[config.mk]
export PLATFORM = ihp-sg13g2
export DESIGN_NAME = mem_arbiter
export DESIGN_NICKNAME = d
export VERILOG_FILES = /design/src/rtl/mem_arbiter.sv
export SDC_FILE = /design/constraint.sdc
export NUM_CORES = 1
export LEC_CHECK = 0
export BUFFER_PORTS_ARGS = -buffer_cell sg13g2_buf_2
export CAP_MARGIN = 20
export CORE_ASPECT_RATIO = 2
export CORE_MARGIN = 20
export CORE_UTILIZATION = 47
export DETAILED_ROUTE_END_ITERATION = 12
export GPL_ROUTABILITY_DRIVEN = 0
export HOLD_SLACK_MARGIN = 0.08
export PLACE_DENSITY_LB_ADDON = 0.15
export SLEW_MARGIN = 20
export SYNTH_ARGS = -nofsm -noshare
export SYNTH_HDL_FRONTEND = slang
export SYNTH_SLANG_ARGS = --single-unit
[constraint.sdc]
create_clock -name clock -period 1.2 [get_ports clock]
set_clock_uncertainty 0.05 [all_clocks]
set_input_delay 0.24 -clock clock [delete_from_list [all_inputs] [get_ports clock]]
set_output_delay 0.24 -clock clock [all_outputs]
set_load 0.05 [all_outputs]
[src/rtl/mem_arbiter.sv]
// Two-port memory arbiter: data-side priority with a fetch starvation guard and a registered
// request/ack/valid handshake. Optional region checking is enabled by defining MEM_ARB_ERR_EN.
module mem_arbiter #(
    parameter int               WIDTH        = 32,
    parameter logic [WIDTH-1:0] ROM_LIMIT    = WIDTH'(32'h1000_0000),
    parameter int               STARVE_LIMIT = 4
) (
    input  logic             clock,
    input  logic             reset_n,
    input  logic             if_req_i,
    input  logic [WIDTH-1:0] if_addr_i,
    output logic             if_ack_o,
    output logic             if_valid_o,
    output logic [WIDTH-1:0] if_rdata_o,
    input  logic             dm_req_i,
    input  logic             dm_we_i,
    input  logic [WIDTH-1:0] dm_addr_i,
    input  logic [WIDTH-1:0] dm_wdata_i,
    output logic             dm_ack_o,
    output logic             dm_valid_o,
    output logic [WIDTH-1:0] dm_rdata_o,
    output logic             mem_we_o,
    output logic [WIDTH-1:0] mem_addr_o,
    output logic [WIDTH-1:0] mem_wdata_o,
    input  logic [WIDTH-1:0] mem_rdata_i,
    output logic             err_o,
    output logic [WIDTH-1:0] err_addr_o
);

    localparam int CNT_W = (STARVE_LIMIT < 1) ? 1 : $clog2(STARVE_LIMIT + 1);
    localparam logic [CNT_W-1:0] CNT_MAX = CNT_W'(STARVE_LIMIT);

`ifdef MEM_ARB_ERR_EN
    localparam logic ERR_EN = 1'b1;
`else
    localparam logic ERR_EN = 1'b0;
`endif

    typedef enum logic [1:0] {
        ST_IDLE   = 2'd0,
        ST_ACC_IF = 2'd1,
        ST_ACC_DM = 2'd2
    } state_t;

    state_t           r_state;
    state_t           w_state_nxt;
    logic [CNT_W-1:0] r_starve_cnt;
    logic [CNT_W-1:0] w_cnt_nxt;

    logic [WIDTH-1:0] r_addr;
    logic [WIDTH-1:0] r_wdata;
    logic             r_we;
    logic             r_mem_we;
    logic             r_if_ack;
    logic             r_dm_ack;
    logic             r_if_valid;
    logic             r_dm_valid;
    logic [WIDTH-1:0] r_if_rdata;
    logic [WIDTH-1:0] r_dm_rdata;
    logic             r_err;
    logic [WIDTH-1:0] r_err_addr;

    logic             w_starved;
    logic             w_dm_win;
    logic             w_if_win;
    logic             w_if_viol;
    logic             w_wr_viol;
    logic [WIDTH-1:0] w_addr_nxt;
    logic [WIDTH-1:0] w_wdata_nxt;
    logic             w_we_nxt;
    logic             w_mem_we_nxt;
    logic             w_if_valid_nxt;
    logic             w_dm_valid_nxt;
    logic [WIDTH-1:0] w_if_rdata_nxt;
    logic [WIDTH-1:0] w_dm_rdata_nxt;
    logic             w_err_nxt;
    logic [WIDTH-1:0] w_err_addr_nxt;

    assign w_starved = (r_starve_cnt == CNT_MAX);
    assign w_dm_win  = dm_req_i & ~w_starved;
    assign w_if_win  = if_req_i & ~w_dm_win;

    // Region checks evaluated against the winning request at grant time.
    assign w_if_viol = ERR_EN & w_if_win & (if_addr_i >= ROM_LIMIT);
    assign w_wr_viol = ERR_EN & w_dm_win & dm_we_i & (dm_addr_i < ROM_LIMIT);

    // Next-state, starvation counter and grant latches.
    always_comb begin
        w_state_nxt  = ST_IDLE;
        w_cnt_nxt    = r_starve_cnt;
        w_addr_nxt   = r_addr;
        w_wdata_nxt  = r_wdata;
        w_we_nxt     = 1'b0;
        w_mem_we_nxt = 1'b0;
        if (w_dm_win) begin
            w_state_nxt  = ST_ACC_DM;
            w_addr_nxt   = dm_addr_i;
            w_wdata_nxt  = dm_wdata_i;
            w_we_nxt     = dm_we_i;
            w_mem_we_nxt = dm_we_i & ~w_wr_viol;
            if (if_req_i && (r_starve_cnt != CNT_MAX)) begin
                w_cnt_nxt = r_starve_cnt + CNT_W'(1);
            end else if (if_req_i) begin
                w_cnt_nxt = r_starve_cnt;
            end else begin
                w_cnt_nxt = {CNT_W{1'b0}};
            end
        end else if (w_if_win) begin
            w_state_nxt = ST_ACC_IF;
            w_addr_nxt  = if_addr_i;
            w_cnt_nxt   = {CNT_W{1'b0}};
        end else begin
            w_state_nxt = ST_IDLE;
            w_cnt_nxt   = {CNT_W{1'b0}};
        end
    end

    // Completion of the access that is closing at this edge.
    always_comb begin
        w_if_valid_nxt = 1'b0;
        w_dm_valid_nxt = 1'b0;
        w_if_rdata_nxt = r_if_rdata;
        w_dm_rdata_nxt = r_dm_rdata;
        case (r_state)
            ST_ACC_IF: begin
                w_if_valid_nxt = 1'b1;
                w_if_rdata_nxt = mem_rdata_i;
            end
            ST_ACC_DM: begin
                w_dm_valid_nxt = 1'b1;
                if (!r_we) begin
                    w_dm_rdata_nxt = mem_rdata_i;
                end else begin
                    w_dm_rdata_nxt = r_dm_rdata;
                end
            end
            default: begin
                w_if_valid_nxt = 1'b0;
                w_dm_valid_nxt = 1'b0;
            end
        endcase
    end

    // Sticky error flag; only the first offending address is kept.
    always_comb begin
        w_err_nxt      = r_err | w_if_viol | w_wr_viol;
        w_err_addr_nxt = r_err_addr;
        if (!r_err && w_if_viol) begin
            w_err_addr_nxt = if_addr_i;
        end else if (!r_err && w_wr_viol) begin
            w_err_addr_nxt = dm_addr_i;
        end else begin
            w_err_addr_nxt = r_err_addr;
        end
    end

    // FSM state and starvation counter.
    always_ff @(posedge clock or negedge reset_n) begin
        if (!reset_n) begin
            r_state      <= ST_IDLE;
            r_starve_cnt <= {CNT_W{1'b0}};
        end else begin
            r_state      <= w_state_nxt;
            r_starve_cnt <= w_cnt_nxt;
        end
    end

    // Registered datapath and handshake outputs.
    always_ff @(posedge clock or negedge reset_n) begin
        if (!reset_n) begin
            r_addr     <= {WIDTH{1'b0}};
            r_wdata    <= {WIDTH{1'b0}};
            r_we       <= 1'b0;
            r_mem_we   <= 1'b0;
            r_if_ack   <= 1'b0;
            r_dm_ack   <= 1'b0;
            r_if_valid <= 1'b0;
            r_dm_valid <= 1'b0;
            r_if_rdata <= {WIDTH{1'b0}};
            r_dm_rdata <= {WIDTH{1'b0}};
            r_err      <= 1'b0;
            r_err_addr <= {WIDTH{1'b0}};
        end else begin
            r_addr     <= w_addr_nxt;
            r_wdata    <= w_wdata_nxt;
            r_we       <= w_we_nxt;
            r_mem_we   <= w_mem_we_nxt;
            r_if_ack   <= w_if_win;
            r_dm_ack   <= w_dm_win;
            r_if_valid <= w_if_valid_nxt;
            r_dm_valid <= w_dm_valid_nxt;
            r_if_rdata <= w_if_rdata_nxt;
            r_dm_rdata <= w_dm_rdata_nxt;
            r_err      <= w_err_nxt;
            r_err_addr <= w_err_addr_nxt;
        end
    end

    assign if_ack_o    = r_if_ack;
    assign if_valid_o  = r_if_valid;
    assign if_rdata_o  = r_if_rdata;
    assign dm_ack_o    = r_dm_ack;
    assign dm_valid_o  = r_dm_valid;
    assign dm_rdata_o  = r_dm_rdata;
    assign mem_we_o    = r_mem_we;
    assign mem_addr_o  = r_addr;
    assign mem_wdata_o = r_wdata;
    assign err_o       = r_err;
    assign err_addr_o  = r_err_addr;

endmodule

==> Word-level counts from Yosys, hierarchy flattened <==
Index checks and enable logic that the tools add are counted.
{ "word_totals": {"ff_bits": 138, "word_cells": 35} }
{ "op_classes": {"add_sub_neg": 1, "n_eq_ne": 5, "n_mux": 10, "bitwise_logic": 5, "reduce_logical": 3} }
{ "ops": {"columns": ["operator", "count"], "rows": [
  ["$mux 32", 2],
  ["$mux 3", 3],
  ["$mux 1", 4],
  ["$add 3x1->3 const B", 1],
  ["$eq 3x3->1 const B", 1],
  ["$ne 3x2->1 const B", 1],
  ["$ne 3x3->1 const B", 1],
  ["$not 1->1", 3],
  ["$and 1x1->1", 2],
  ["$eq 2x1->1 const B", 1],
  ["$eq 2x2->1 const B", 1],
  ["$mux 2", 1],
  ["$reduce_and 2->1", 1],
  ["$reduce_bool 2->1", 1],
  ["$logic_and 1x1->1", 1]
]} }

==> Depth between registers and ports, before layout <==
Gate-level depths: netlist of run 1.
{ "logic_depth": {"ltp_word": 7, "mapped_depth": 5, "depth_no_buf": 3} }

==> Worst setup path after synthesis of run 1 <==
No wires, ideal clock.
{ "synth_path": {"path_type": "reg-to-reg", "start": "register, netlist name dm_ack_o", "end": "register r_dm_rdata[10], in the netlist dm_rdata_o[10]", "setup_time_ns": 0.123, "arrival_ns": 0.955, "required_ns": 1.027, "path_slack_ns": 0.072, "path_stages_with_launch": 6, "n_path_buf": 2, "period_less_slack_ns": 1.128, "cell_sequence": "dfrbpq_1 -> nor2b_2 -> nor2b_1 -> buf_2 -> buf_8 -> mux2_1"} }
{ "synth_lines": {"columns": ["item", "line", "rtl"], "rows": [
  ["end signal, assigned", "180", "r_dm_rdata <= {WIDTH{1'b0}};"],
  ["end signal, assigned", "193", "r_dm_rdata <= w_dm_rdata_nxt;"],
  ["end, declared", "59", "logic [WIDTH-1:0] r_dm_rdata;"]
]} }

==> Final worst setup path of run 1 <==
{ "layout_path": {"start": "input dm_req_i", "end": "register r_addr[2], in the netlist mem_addr_o[2]"} }
{ "layout_via": {"elab_chain_cells": 4, "elab_cells_between_ends": 5, "cone_classes": "1 x mux; 3 x bitwise; 1 x reduce/logical"} }
{ "layout_rtl": {"columns": ["item", "line", "rtl"], "rows": [
  ["start, declared", "15", "input logic dm_req_i,"],
  ["$and 1x1->1 (*)", "80", "assign w_dm_win = dm_req_i & ~w_starved;"],
  ["$not 1->1", "81", "assign w_if_win = if_req_i & ~w_dm_win;"],
  ["$and 1x1->1", "81", null],
  ["$reduce_bool 2->1 (no source line)", null, null],
  ["end signal, assigned", "171", "r_addr <= {WIDTH{1'b0}};"],
  ["end signal, assigned", "184", "r_addr <= w_addr_nxt;"],
  ["end, declared", "50", "logic [WIDTH-1:0] r_addr;"]
]} }
Mark *: on every way between the ends. The rest lies on a longest branch, timed or not.
A chain may end at the register's enable or synchronous reset.

==> flow_results.org, run 1 <==
** Clocking
- After clock tree synthesis, the clock-pin slew on the worst setup and hold paths is 0.02 ns.
- In this run the clock root is driven by a buf_8.
- Clk Latency, worst-skew pair :: 0.36 ns
- The H-tree was split into 5 levels.
- Counting along the longest clock path gives a buffer depth of 3.
- Clock buffers created by TritonCTS :: 49
- Post-CTS setup buffer count :: 0
- TritonCTS built the clock tree.
- The clock net in this run drives a total of 136 sinks.

** Floorplan
- The flow inserted 0 tap cells.
- Initial Util :: 0.481
- From bottom edge to top edge, the die measures 249 µm.
- I/O pin total :: 299
- The die covers 35900 µm².
- After floorplanning, the core was sized to cover 21300 µm².
- The floorplan step set the die width to 144 µm.
- The initialized floorplan defines 54 standard-cell rows.

** GRT
- The global routing stage identified its most utilized layer as Metal2.
- For this run, global-route usage on Metal2 was measured as 0.270.
- GRT Overall Usage :: 0.108
- Largest net degree at the start of global routing :: 17
- The number of antenna violations at the first check in global routing was 0.
- For this run, global-route usage on Metal3 was measured as 0.171.
- The via count of the first global-routing pass is 4924.
- After global routing the overflow that remains totals 0.
- The first global-routing pass estimated 41200 µm of wire.
- Fraction of Metal4 tracks used by global routing :: 0.00169

** Drt
- In the routed design, unresolved DRC markers number 0.
- After detailed routing, the number of vias per cell comes to 5.35.
- Once detail routing completed, the nets flagged for antenna violations numbered 0.
- Detailed-route via count :: 4405
- Dividing the detail-routed wire length by the instance count gives 34.0 µm.
- Before antenna repair, the detailed router went through 6 iterations.
- Total detailed-routing wirelength :: 28000 µm
- DR iter-0 viols :: 171

** Timing
- Max-fanout violation count :: 1
- Summed over all failing endpoints, the final setup total negative slack is 0 ns.
- The smallest clock period supported by the final layout is computed as 1.16 ns.
- Final Hold Viols :: 0
- Measured against its own limit, the worst slew margin works out to 0.913.
- At the pin with the least slew margin, the transition time is 0.217 ns.
- Maximum achievable frequency :: 864 MHz
- Setup repair after global routing missed its margin :: no
- Count of endpoints failing setup in the final report :: 0
- The number of slew-limit violations in the final report is 0.
- Of the available clock period, the critical path in the final layout requires 0.965.
- Worst hold slack :: 0.109 ns

** Power and ir drop
- For this design the ratio of total power to cell area is 948 nW/µm².
- IR drop worst, VDD :: 11.7 mV
- Leakage component of the power :: 504 nW

** Run
- Maximum Capacitance Violations :: 0

** Final layout
- Share of cells above drive strength 1 :: 0.424
- At the end of the flow, the number of nets in the layout was 951.
- # diodes :: 0
- Area of all placed cells without fillers :: 16200 µm²
- Count of filler cells inserted in the layout :: 770
- From synthesis to final layout, the design area changed by 58.0%.

** Outcome
- Failing checks :: max-fanout violations
- Outcome :: finished with violations

** Yosys
- Post-Synthesis Cells :: 366
- For this run, the number of Yosys warnings is 1.
- Fraction of the yosys area taken by sequential cells :: 0.651
- Dividing the synthesized area by the synthesized cell count gives 27.9 µm².
- Post-synthesis cell type count :: 17
- Post-synth design cell area :: 10200 µm²
- Synthesis inferred 136 register bits.

** Placed design
- Once placement finished, the instance area stood at 13000 µm².
- In this run the tool buffered the top-level ports with 265 buffer cells.
- DPL Wire Length :: 20000 µm

** Critical path
- Endpoint kind of the worst setup timing path :: flip-flop
- Along the worst path, the maximum fanout reaches 8.
- Category of the most critical setup path :: in -> reg
- For the worst setup path, the data arrival time is 1.34 ns.
- Data on the critical path is required at its endpoint by 1.38 ns.
- The setup check on the worst reg-to-reg path leaves a slack of 0.10 ns.
- The worst setup path is launched from an input pin.

** Worst hold path
- In this run the worst hold path is classified as in -> async.
-- layer usage --
layer / vias up / part of all wire / wire length, µm
Metal2: 2073 / 0.52 / 14600
Metal3: 77 / 0.46 / 12900
Metal1: 2255 / - / -
Metal5: - / 0 / 0
Metal4: 0 / 0.016 / 456
-- per-stage QoR --
stage	utilization	instances	power [W]	setup slack [ns]
4_1_cts	0.760	824	0.0153	0.0569
6_report	0.760	824	0.0153	0.0421
3_3_place_gp	0.611	667	0.00946	0.0937
3_5_place_dp	0.612	669	0.00950	-0.0370
5_1_grt	0.760	824	0.0158	0.00822
2_1_floorplan	-	398	0.00862	0.0720
-- area by class of cell --
class	count	area, µm²	share of cell area
multi-input cells	175	3050	0.189
repair buffers	421	4650	0.288
clock inverters	8	43.5	0.00269
tie cells	33	240	0.0148
clock buffers	49	1500	0.0931
flip-flops and latches	136	6660	0.412
inverters	2	10.9	0.000674
-- what timing repair did --
action                     CTS  global route
setup endpoints to repair    1             0
hold endpoints to repair   131             0
gates resized for setup      1             0
hold buffers                98             0
-- sequential cells by signal, indices dropped and copies added (netlist names) --
name	count
mem_we_o	1
dm_valid_o	1
mem_addr_o	32
dm_rdata_o	32
if_rdata_o	32
r_state	1
r_starve_cnt	3
if_valid_o	1
mem_wdata_o	32
dm_ack_o	1
-- synth_stat cells --
cell / n / area (µm²)
xor2_1: 1 / 14.5
and2_1: 2 / 18.1
inv_1: 2 / 10.9
tielo: 1 / 7.26
buf_2: 12 / 109
a21oi_2: 1 / 14.5
nand2b_1: 1 / 9.07
nand2_1: 2 / 14.5
a21oi_1: 1 / 9.07
mux2_1: 160 / 2900
dfrbpq_1: 136 / 6660
buf_8: 6 / 142
nand3b_1: 1 / 12.7
nor2b_1: 4 / 36.3
nor2b_2: 1 / 12.7
nor2_1: 1 / 7.26
buf_1: 34 / 247
-- worst max-delay path, cell delays in order --
cell and delay [ns]:
dlygate4sd3_1 0.36, buf_2 0.08, inv_1 0.04, a21oi_2 0.11, buf_1 0.13, buf_2 0.17
mux2_1 0.21
-- cell families (layout without fill, tap and decap cells) --
family                 after synthesis  in the layout  synth area share
flip-flops                         136            136             0.651
AO/OA/AOI/OAI                        2              2           0.00231
XOR/XNOR                             1              1           0.00142
buffers and inverters               54            480            0.0497
multiplexers                       160            160             0.284
AND/OR/NAND/NOR                     12             12            0.0108
other                                1             33          0.000709
-- cell usage in the layout, fill, tap and decap left out --
cell type,n
buf_8,43
a21oi_1,1
and2_1,2
nand3b_1,1
buf_4,3
buf_1,25
a21oi_2,1
nand2b_1,1
dfrbpq_1,136
nor2b_2,1
mux2_1,160
nand2_1,2
buf_16,16
nor2_1,1
dlygate4sd3_1,98
tielo,33
xor2_1,1
inv_1,10
buf_2,285
nor2b_1,4
-- report_power, final --
group | internal (W) | switching, W | total, W
registers | 0.00677 | 0.000229 | 0.00700
logic | 0.00106 | 0.00164 | 0.00270
clock network | 0.00396 | 0.00165 | 0.00562
-- final timing paths --
path | startpoint | cells past startpoint | endpoint
max in group asynchronous | reset_n | 4 | mem_addr_o[16]
hold / removal | reset_n | 1 | mem_wdata_o[4]
hold reg to reg | r_state[0] | 1 | dm_valid_o
setup reg to reg | r_starve_cnt[0] | 5 | mem_addr_o[2]
setup / recovery | dm_req_i | 7 | mem_addr_o[2]
min in group clock | if_addr_i[23] | 3 | mem_addr_o[23]
No activity file was read; power rests on OpenSTA's default activity.
==> run 2, diff against run 1 <==
CORE_UTILIZATION = 45   (was 47)
==> flow_results.org, run 2 (synthesis gave the netlist of run 1 again) <==
** Clocking
- The TritonCTS clock tree was built (unchanged).
- The number of H-tree levels was 5 (unchanged).
- Quantity of gates resized following cts :: 0 (was 1)
- Clock buffers created by TritonCTS :: 49 (unchanged)
- The number of buffers on the longest clock path came to 3 (unchanged).
- Post-CTS setup buffer count :: 0 (unchanged)
- The clock latency on the worst-skew pair is 0.36 ns (about the same).
- The CTS root buffer is buf_8 (unchanged).
- Clock transition at path regs :: 0.03 ns (was 0.02 ns)
- The number of clock sinks was 136 (unchanged).

** Final layout
- The area of combinational cells with multiple inputs is 3050 µm² (unchanged).
- Number of nets at the end of the flow :: 949 (was 951)
- The count of fill cells added during filler insertion is 829 (was 770).
- Final Core Density :: 0.729 (was 0.760)
- Commonest cells after routing, fill and taps aside :: buf_2 (280), mux2_1 (160), dfrbpq_1 (136), dlygate4sd3_1 (98), buf_8 (40) (was buf_2 (285), mux2_1 (160), dfrbpq_1 (136), dlygate4sd3_1 (98), buf_8 (43))
- Most common library cell in the layout ignoring fill and taps :: buf_2 (unchanged)
- Share of cells above drive strength 1 :: 0.412 (was 0.424)
- # diodes :: 0 (unchanged)
- The register area is 6660 µm² (unchanged).
- The relative area change from synthesis to final layout came to 57.1% (was 58.0%).

** Timing
- Final critical path time including I/O delays and setup :: 1.11 ns (was 1.16 ns)
- Share of the cycle needed by the critical path after routing :: 0.922 (was 0.965)
- Worst hold slack :: 0.109 ns (about the same)
- The number of max-fanout violations in the final report was 1 (unchanged).
- Final Hold Viols :: 0 (unchanged)
- Setup repair after global routing missed its margin :: no (unchanged)
- Slew HR :: 0.908 (was 0.913)
- Transition time at the pin with the least slew margin :: 0.230 ns (was 0.217 ns)
- The count of final setup violators is 0 (unchanged).
- Final Max Tran Viols :: 0 (unchanged)
- The sum of negative setup slack came to 0 ns (unchanged).
- The maximum clock frequency was 904 MHz (was 864 MHz).

** Drt
- Average wire per standard cell :: 33.3 µm (was 34.0 µm)
- The number of DRC markers in iteration 0 was 170 (was 171).
- Number of nets still failing antenna checks after routing :: 0 (unchanged)
- Number of remaining DRC errors :: 0 (unchanged)
- Metal4 layer wire length in the routed design :: 215 µm (was 456 µm)
- The routed wire length was 27400 µm (was 28000 µm).
- Detailed-route via count :: 4310 (was 4405)
- The via density per instance was 5.24 (was 5.35).
- Metal2 WL :: 14200 µm (was 14600 µm)
- Sum of Metal3 wire segment lengths after detailed routing :: 13000 µm (was 12900 µm)
- The number of optimization iterations in the first detailed-route pass was 4 (was 6).

** Critical path
- The classification of the worst setup path was in -> reg (unchanged).
- The data required time of the worst path came to 1.38 ns (about the same).
- Endpoint kind of the worst setup timing path :: flip-flop (unchanged)
- CP Launch Type :: input pin (unchanged)
- The maximum fanout encountered on the critical timing path came to 8 (unchanged).
- The worst endpoint data arrival time was 1.29 ns (was 1.34 ns).

** Floorplan
- TAP cells :: 0 (unchanged)
- Width of the die :: 147 µm (was 144 µm)
- Placeable Area :: 22100 µm² (was 21300 µm²)
- The total number of placement rows was 55 (was 54).
- The total I/O pin count is 299 (unchanged).
- The floorplan die height came to 253 µm (was 249 µm).
- Full die area :: 37100 µm² (was 35900 µm²)
- The initial standard-cell utilization of the core was 0.464 (was 0.481).

** Placed design
- The HPWL after detailed placement came to 20300 µm (was 20000 µm).
- The count of port buffers added during placement is 265 (unchanged).

** Outcome
- Failing checks :: max-fanout violations (unchanged)
- Outcome: finished with violations (unchanged).

** GRT
- The total overflow reported by the global router is 0 (unchanged).
- Global-route wire length before repair :: 39900 µm (was 41200 µm)
- Largest net degree at the start of global routing :: 17 (unchanged)
- The total routing usage reported by global routing came to 0.0986 (was 0.108).
- Via count of the first global-routing pass :: 4957 (was 4924)
- Number of antenna violations at the first check in global routing :: 0 (unchanged)

** Run
- The number of max-cap violations is 0 (unchanged).

** Power and ir drop
- The largest vdd supply drop was 35.6 mV (was 11.7 mV).
- Power Dens Cells :: 951 nW/µm² (was 948 nW/µm²)
- The cell leakage power was 561 nW (was 504 nW).

** Worst hold path
- The worst hold path class is in -> async (unchanged).
==> run 2: cell count changes in the layout (fill, tap and decap cells not counted) <==
cell,before,now
buf_4,3,1
buf_2,285,280
buf_1,25,33
buf_8,43,40
==> run 2: power breakdown <==
group          total, W  switching, W  internal, W
registers       0.00700      0.000225      0.00677
clock network   0.00562       0.00165      0.00396
logic           0.00267       0.00163      0.00104
total            0.0153       0.00350       0.0118
==> run 2: layout make-up <==
class / count / area share
flip-flops and latches: 136 / 0.415
repair buffers: 419 / 0.284
multi-input cells: 175 / 0.190
clock buffers: 49 / 0.0936
tie cells: 33 / 0.0149
clock inverters: 8 / 0.00271
inverters: 2 / 0.000677
==> run 2: metal layers <==
metal	global-route usage	vias to the layer above	share of wire
Metal4	0.000734	0	0.0079
Metal2	0.240	2035	0.52
Metal3	0.162	39	0.47
Metal5	0	-	0
Metal1	-	2236	-
==> run 2: critical path, cell delays in order <==
cell and delay [ns]:
dlygate4sd3_1 0.35, buf_2 0.08, inv_1 0.04, a21oi_2 0.10, buf_8 0.11, buf_2 0.16
mux2_1 0.21
==> run 2: stage by stage <==
| stage | std cells | worst slack [ns] | instance area [µm²] | power [W] |
|---|---|---|---|---|
| after global routing | 822 | 0.0703 | 16100 | 0.0157 |
| after detailed placement | 667 | 0.0994 | 12900 | 0.00948 |
| after CTS | 822 | 0.113 | 16100 | 0.0153 |
| after floorplan | 398 | 0.0720 | 10500 | 0.00862 |
| final | 822 | 0.0942 | 16100 | 0.0153 |
| after global placement | 667 | 0.128 | 12900 | 0.00945 |
==> run 2: repair_timing <==
item	in CTS	in global routing
setup endpoints to repair	0	0
hold endpoints to repair	131	0
hold buffers	98	0
==> run 2: path summary, 6_finish.rpt <==
kind                                   start        endpoint  slack [ns]  depth (start not counted)
worst min-delay path                 reset_n      if_valid_o        0.11                          2
min in group clock              if_addr_i[8]   mem_addr_o[8]        0.11                          3
worst max-delay path                dm_req_i   mem_addr_o[1]        0.09                          7
worst min register to register    r_state[0]      dm_valid_o        0.22                          1
worst max register to register      dm_ack_o   dm_rdata_o[3]        0.13                          5
max in group asynchronous            reset_n  if_rdata_o[17]        0.59                          4
==> run 3, diff against run 2 <==
ABC_AREA = 1   (was unset)
clock period = 1.3 ns   (was 1.2 ns; I/O delays follow)
==> flow_results.org, run 3 <==
** Power and ir drop
- IR drop worst, VDD :: 22.3 mV (was 35.6 mV)
- Switching part of the total power :: 0.231 (was 0.229)
- The sequential share of power came to 0.463 (was 0.458).
- Share of power burned in the clock network :: 0.375 (was 0.367)
- The switching power was 0.00320 W (was 0.00350 W).
- Power Dens Cells :: 839 nW/µm² (was 951 nW/µm²)
- The cell-internal power is 0.0106 W (was 0.0118 W).
- The logic gate share of total power came to 0.162 (was 0.175).
- The final total power is 0.0138 W (was 0.0153 W).
- Leakage component of the power :: 610 nW (was 561 nW)

** Clocking
- Post-CTS setup buffer count :: 0 (unchanged)
- Level count of the clock H-tree :: 5 (unchanged)
- Clock buffers created by TritonCTS :: 49 (unchanged)
- The CTS root buffer is buf_8 (unchanged).
- The clock latency on the worst-skew pair came to 0.36 ns (about the same).
- The clock transition at the register clock pins on the worst setup and hold paths after CTS came to 0.03 ns (about the same).
- The number of clock sinks came to 136 (unchanged).
- The TritonCTS clock tree is built (unchanged).
- Maximum number of buffers from clock root to sink :: 3 (unchanged)

** Yosys
- Commonest cells in the netlist :: dfrbpq_1 (136), nand2_1 (130), nand3_1 (65) (was mux2_1 (160), dfrbpq_1 (136), buf_1 (34))
- Top area cells in the synthesized netlist :: dfrbpq_1 (61%), nand2_1 (8.7%), nand3_1 (5.4%) (was dfrbpq_1 (65%), mux2_1 (28%), buf_1 (2.4%))
- Mean instance size in the synthesized netlist :: 18.9 µm² (was 27.9 µm²)
- Post-synthesis cell type count :: 22 (was 17)
- The synthesized instance count is 575 (was 366).
- The share of the synthesized area in the top cell type was 0.614 (was 0.651).
- The number of storage elements in the synthesis netlist was 136 (unchanged).
- Flip-flop cell with the highest count after synthesis :: dfrbpq_1 (unchanged)
- Most frequently used cell type in the post-synthesis netlist :: dfrbpq_1 (was mux2_1)
- Yosys warnings :: 1 (unchanged)
- Fraction of the yosys area taken by sequential cells :: 0.614 (was 0.651)
- Cell taking the most area after synthesis :: dfrbpq_1 (unchanged)
- The cell area after technology mapping came to 10800 µm² (was 10200 µm²).

** Final layout
- The relative area change from synthesis to final layout was 52.0% (was 57.1%).
- The layout cell share with drive strength beyond 1 came to 0.328 (was 0.412).
- Combined area of the multi-input logic cells :: 3080 µm² (was 3050 µm²)
- The register area is 6660 µm² (unchanged).
- # diodes :: 0 (unchanged)
- Most common library cell in the layout ignoring fill and taps :: buf_2 (unchanged)
- The count of fill cells added during filler insertion came to 1011 (was 829).
- Commonest cells after routing, fill and taps aside :: buf_2 (283), dfrbpq_1 (136), nand2_1 (130), dlygate4sd3_1 (98), buf_1 (66) (was buf_2 (280), mux2_1 (160), dfrbpq_1 (136), dlygate4sd3_1 (98), buf_8 (40))
- The number of nets at the end of the flow is 1176 (was 949).

** Floorplan
- The area enclosed by the die boundary is 38900 µm² (was 37100 µm²).
- # rows :: 57 (was 55)
- Width of the die :: 150 µm (was 147 µm)
- I/O pin total :: 299 (unchanged)
- The initial standard-cell utilization of the core is 0.460 (was 0.464).
- TAP cells :: 0 (unchanged)
- The area of the core region came to 23600 µm² (was 22100 µm²).
- The floorplan die height is 260 µm (was 253 µm).

** Drt
- Pre-antenna DRT Iters :: 4 (unchanged)
- The number of DRC markers in iteration 0 is 164 (was 170).
- Total detailed-routing wirelength :: 29800 µm (was 27400 µm)
- The detailed-route wire length per cell came to 28.4 µm (was 33.3 µm).
- Number of remaining DRC errors :: 0 (unchanged)
- Average via count per standard cell :: 5.27 (was 5.24)
- Number of nets still failing antenna checks after routing :: 0 (unchanged)
- The vias after detailed routing is 5530 (was 4310).

** Critical path
- The worst endpoint data arrival time came to 1.41 ns (was 1.29 ns).
- Critical path required time :: 1.49 ns (was 1.38 ns)
- The worst stage delay on the critical path is 0.20 ns (was 0.35 ns).
- The maximum fanout encountered on the critical timing path was 8 (unchanged).
- Critical path's top delay family :: buffers and inverters (unchanged)
- The classification of the worst setup path is reg -> reg (was in -> reg).
- Ordered list of cells on the worst path: nor2_2, nand2_2, nand2_2, buf_2, buf_2, buf_1, mux2_1 (was dlygate4sd3_1, buf_2, inv_1, a21oi_2, buf_8, buf_2, mux2_1).
- The critical path buffer and inverter count was 3 (was 5).
- CP Launch Type :: flip-flop (was input pin)
- The master of the slowest instance on the critical path is mux2_1 (was dlygate4sd3_1).
- Endpoint kind of the worst setup timing path :: flip-flop (unchanged)

** GRT
- The number of antenna violations at the first check in global routing was 0 (unchanged).
- GRT Overall Usage :: 0.101 (was 0.0986)
- The total overflow reported by the global router was 0 (unchanged).
- Largest net degree at the start of global routing :: 17 (unchanged)
- Global-route wire length before repair :: 43400 µm (was 39900 µm)
- The via count of the first global-routing pass is 5928 (was 4957).

** Outcome
- Failing checks :: max-fanout violations (unchanged)
- Outcome :: finished with violations (unchanged)

** Timing
- Slew HR :: 0.909 (was 0.908)
- Maximum achievable frequency :: 817 MHz
- Final Hold Viols :: 0 (unchanged)
- Counting I/O delays and the setup requirement, the final critical path takes 1.22 ns.
- The smallest hold slack was 0.104 ns (was 0.109 ns).
- Final Max Tran Viols :: 0 (unchanged)
- Transition time at the pin with the least slew margin :: 0.228 ns (was 0.230 ns)
- Setup repair after global routing missed its margin :: no (unchanged)
- Setup TNS :: 0 ns (unchanged)
- Count of endpoints failing setup in the final report :: 0 (unchanged)
- Of the available clock period, the critical path in the final layout requires 0.942.
- The number of max-fanout violations in the final report was 1 (unchanged).

** Placed design
- Count of buffers from port buffering :: 265 (unchanged)
- The HPWL after detailed placement is 22500 µm (was 20300 µm).

** Worst hold path
- The worst hold path class is in -> reg (was in -> async).

** Run
- Maximum Capacitance Violations :: 0 (unchanged)
-- run 3: cell count changes after synthesis, moves of 3 or more --
| cell | before | now |
|---|---|---|
| mux2_1 | 160 | 32 |
| nand2_1 | 2 | 130 |
| nand3_1 | 0 | 65 |
| o21ai_1 | 0 | 64 |
| inv_1 | 2 | 35 |
| nand2b_1 | 1 | 31 |
| buf_8 | 6 | 14 |
| buf_16 | 0 | 3 |
| buf_4 | 0 | 3 |
| nor2_1 | 1 | 4 |
| nor2b_1 | 4 | 1 |
-- run 3: metrics by stage --
stage / util / instance area, µm² / cells / worst slack, ns
2_1_floorplan: - / 11100 / 607 / 0.355
3_3_place_gp: 0.564 / 13300 / 890 / 0.197
3_5_place_dp: 0.565 / 13300 / 894 / -0.111
4_1_cts: 0.699 / 16500 / 1049 / 0.000287
5_1_grt: 0.699 / 16500 / 1049 / 0.0264
6_report: 0.699 / 16500 / 1049 / 0.0758
-- run 3: area by class of cell --
| class | count | share of cell area |
|---|---|---|
| inverters | 37 | 0.0127 |
| clock buffers | 49 | 0.0912 |
| multi-input cells | 333 | 0.187 |
| repair buffers | 453 | 0.288 |
| flip-flops and latches | 136 | 0.404 |
| tie cells | 33 | 0.0145 |
| clock inverters | 8 | 0.00264 |
-- run 3: cells by family (layout without fill, tap and decap cells) --
group                     count (synthesis)  in the layout  share of synthesized area
AOI/OAI and AO/OA                        64             64                     0.0535
xor gates and xnor gates                  1              1                    0.00134
buffers and inverters                   105            547                      0.101
DFF                                     136            136                      0.614
muxes                                    32             32                     0.0535
other                                     1             33                   0.000669
and+or+nand+nor                         236            236                      0.176
-- run 3: tightest hold or removal path: cells and delay by family --
kind	cells	cell delay, ns
AND/OR/NAND/NOR	3	0.16
buffers and inverters	1	0.06
-- run 3: what timing repair did --
action	CTS	global route
hold buffers	98	0
gates resized for setup	0	3
endpoints found under the hold margin	129	0
setup endpoints to repair	0	19
-- run 3: power by group through the flow --
stage / Combinational, W / Sequential [W] / Clock (W)
5_1_grt: 0.00236 / 0.00644 / 0.00544
4_1_cts: 0.00223 / 0.00640 / 0.00523
6_report: 0.00224 / 0.00641 / 0.00519
3_5_place_dp: 0.00204 / 0.00643 / 0
2_1_floorplan: 0.000548 / 0.00721 / 0
3_3_place_gp: 0.00202 / 0.00643 / 0
-- run 3: metal layers --
layer,GRT usage,wire [µm]
Metal2,0.238,14600
Metal3,0.172,14700
Metal4,0.00126,499
Metal5,0,0
-- run 3: final timing paths --
path | start | endpoint | slack (ns) | depth (start not counted)
max | r_starve_cnt[0] | mem_wdata_o[23] | 0.08 | 7
min | if_addr_i[0] | mem_addr_o[0] | 0.10 | 4
max reg2reg | r_starve_cnt[0] | mem_wdata_o[23] | 0.08 | 7
min reg2reg | r_starve_cnt[0] | r_starve_cnt[0] | 0.23 | 1
max in group asynchronous | reset_n | mem_addr_o[24] | 0.29 | 5
min in group asynchronous | reset_n | mem_addr_o[8] | 0.24 | 2
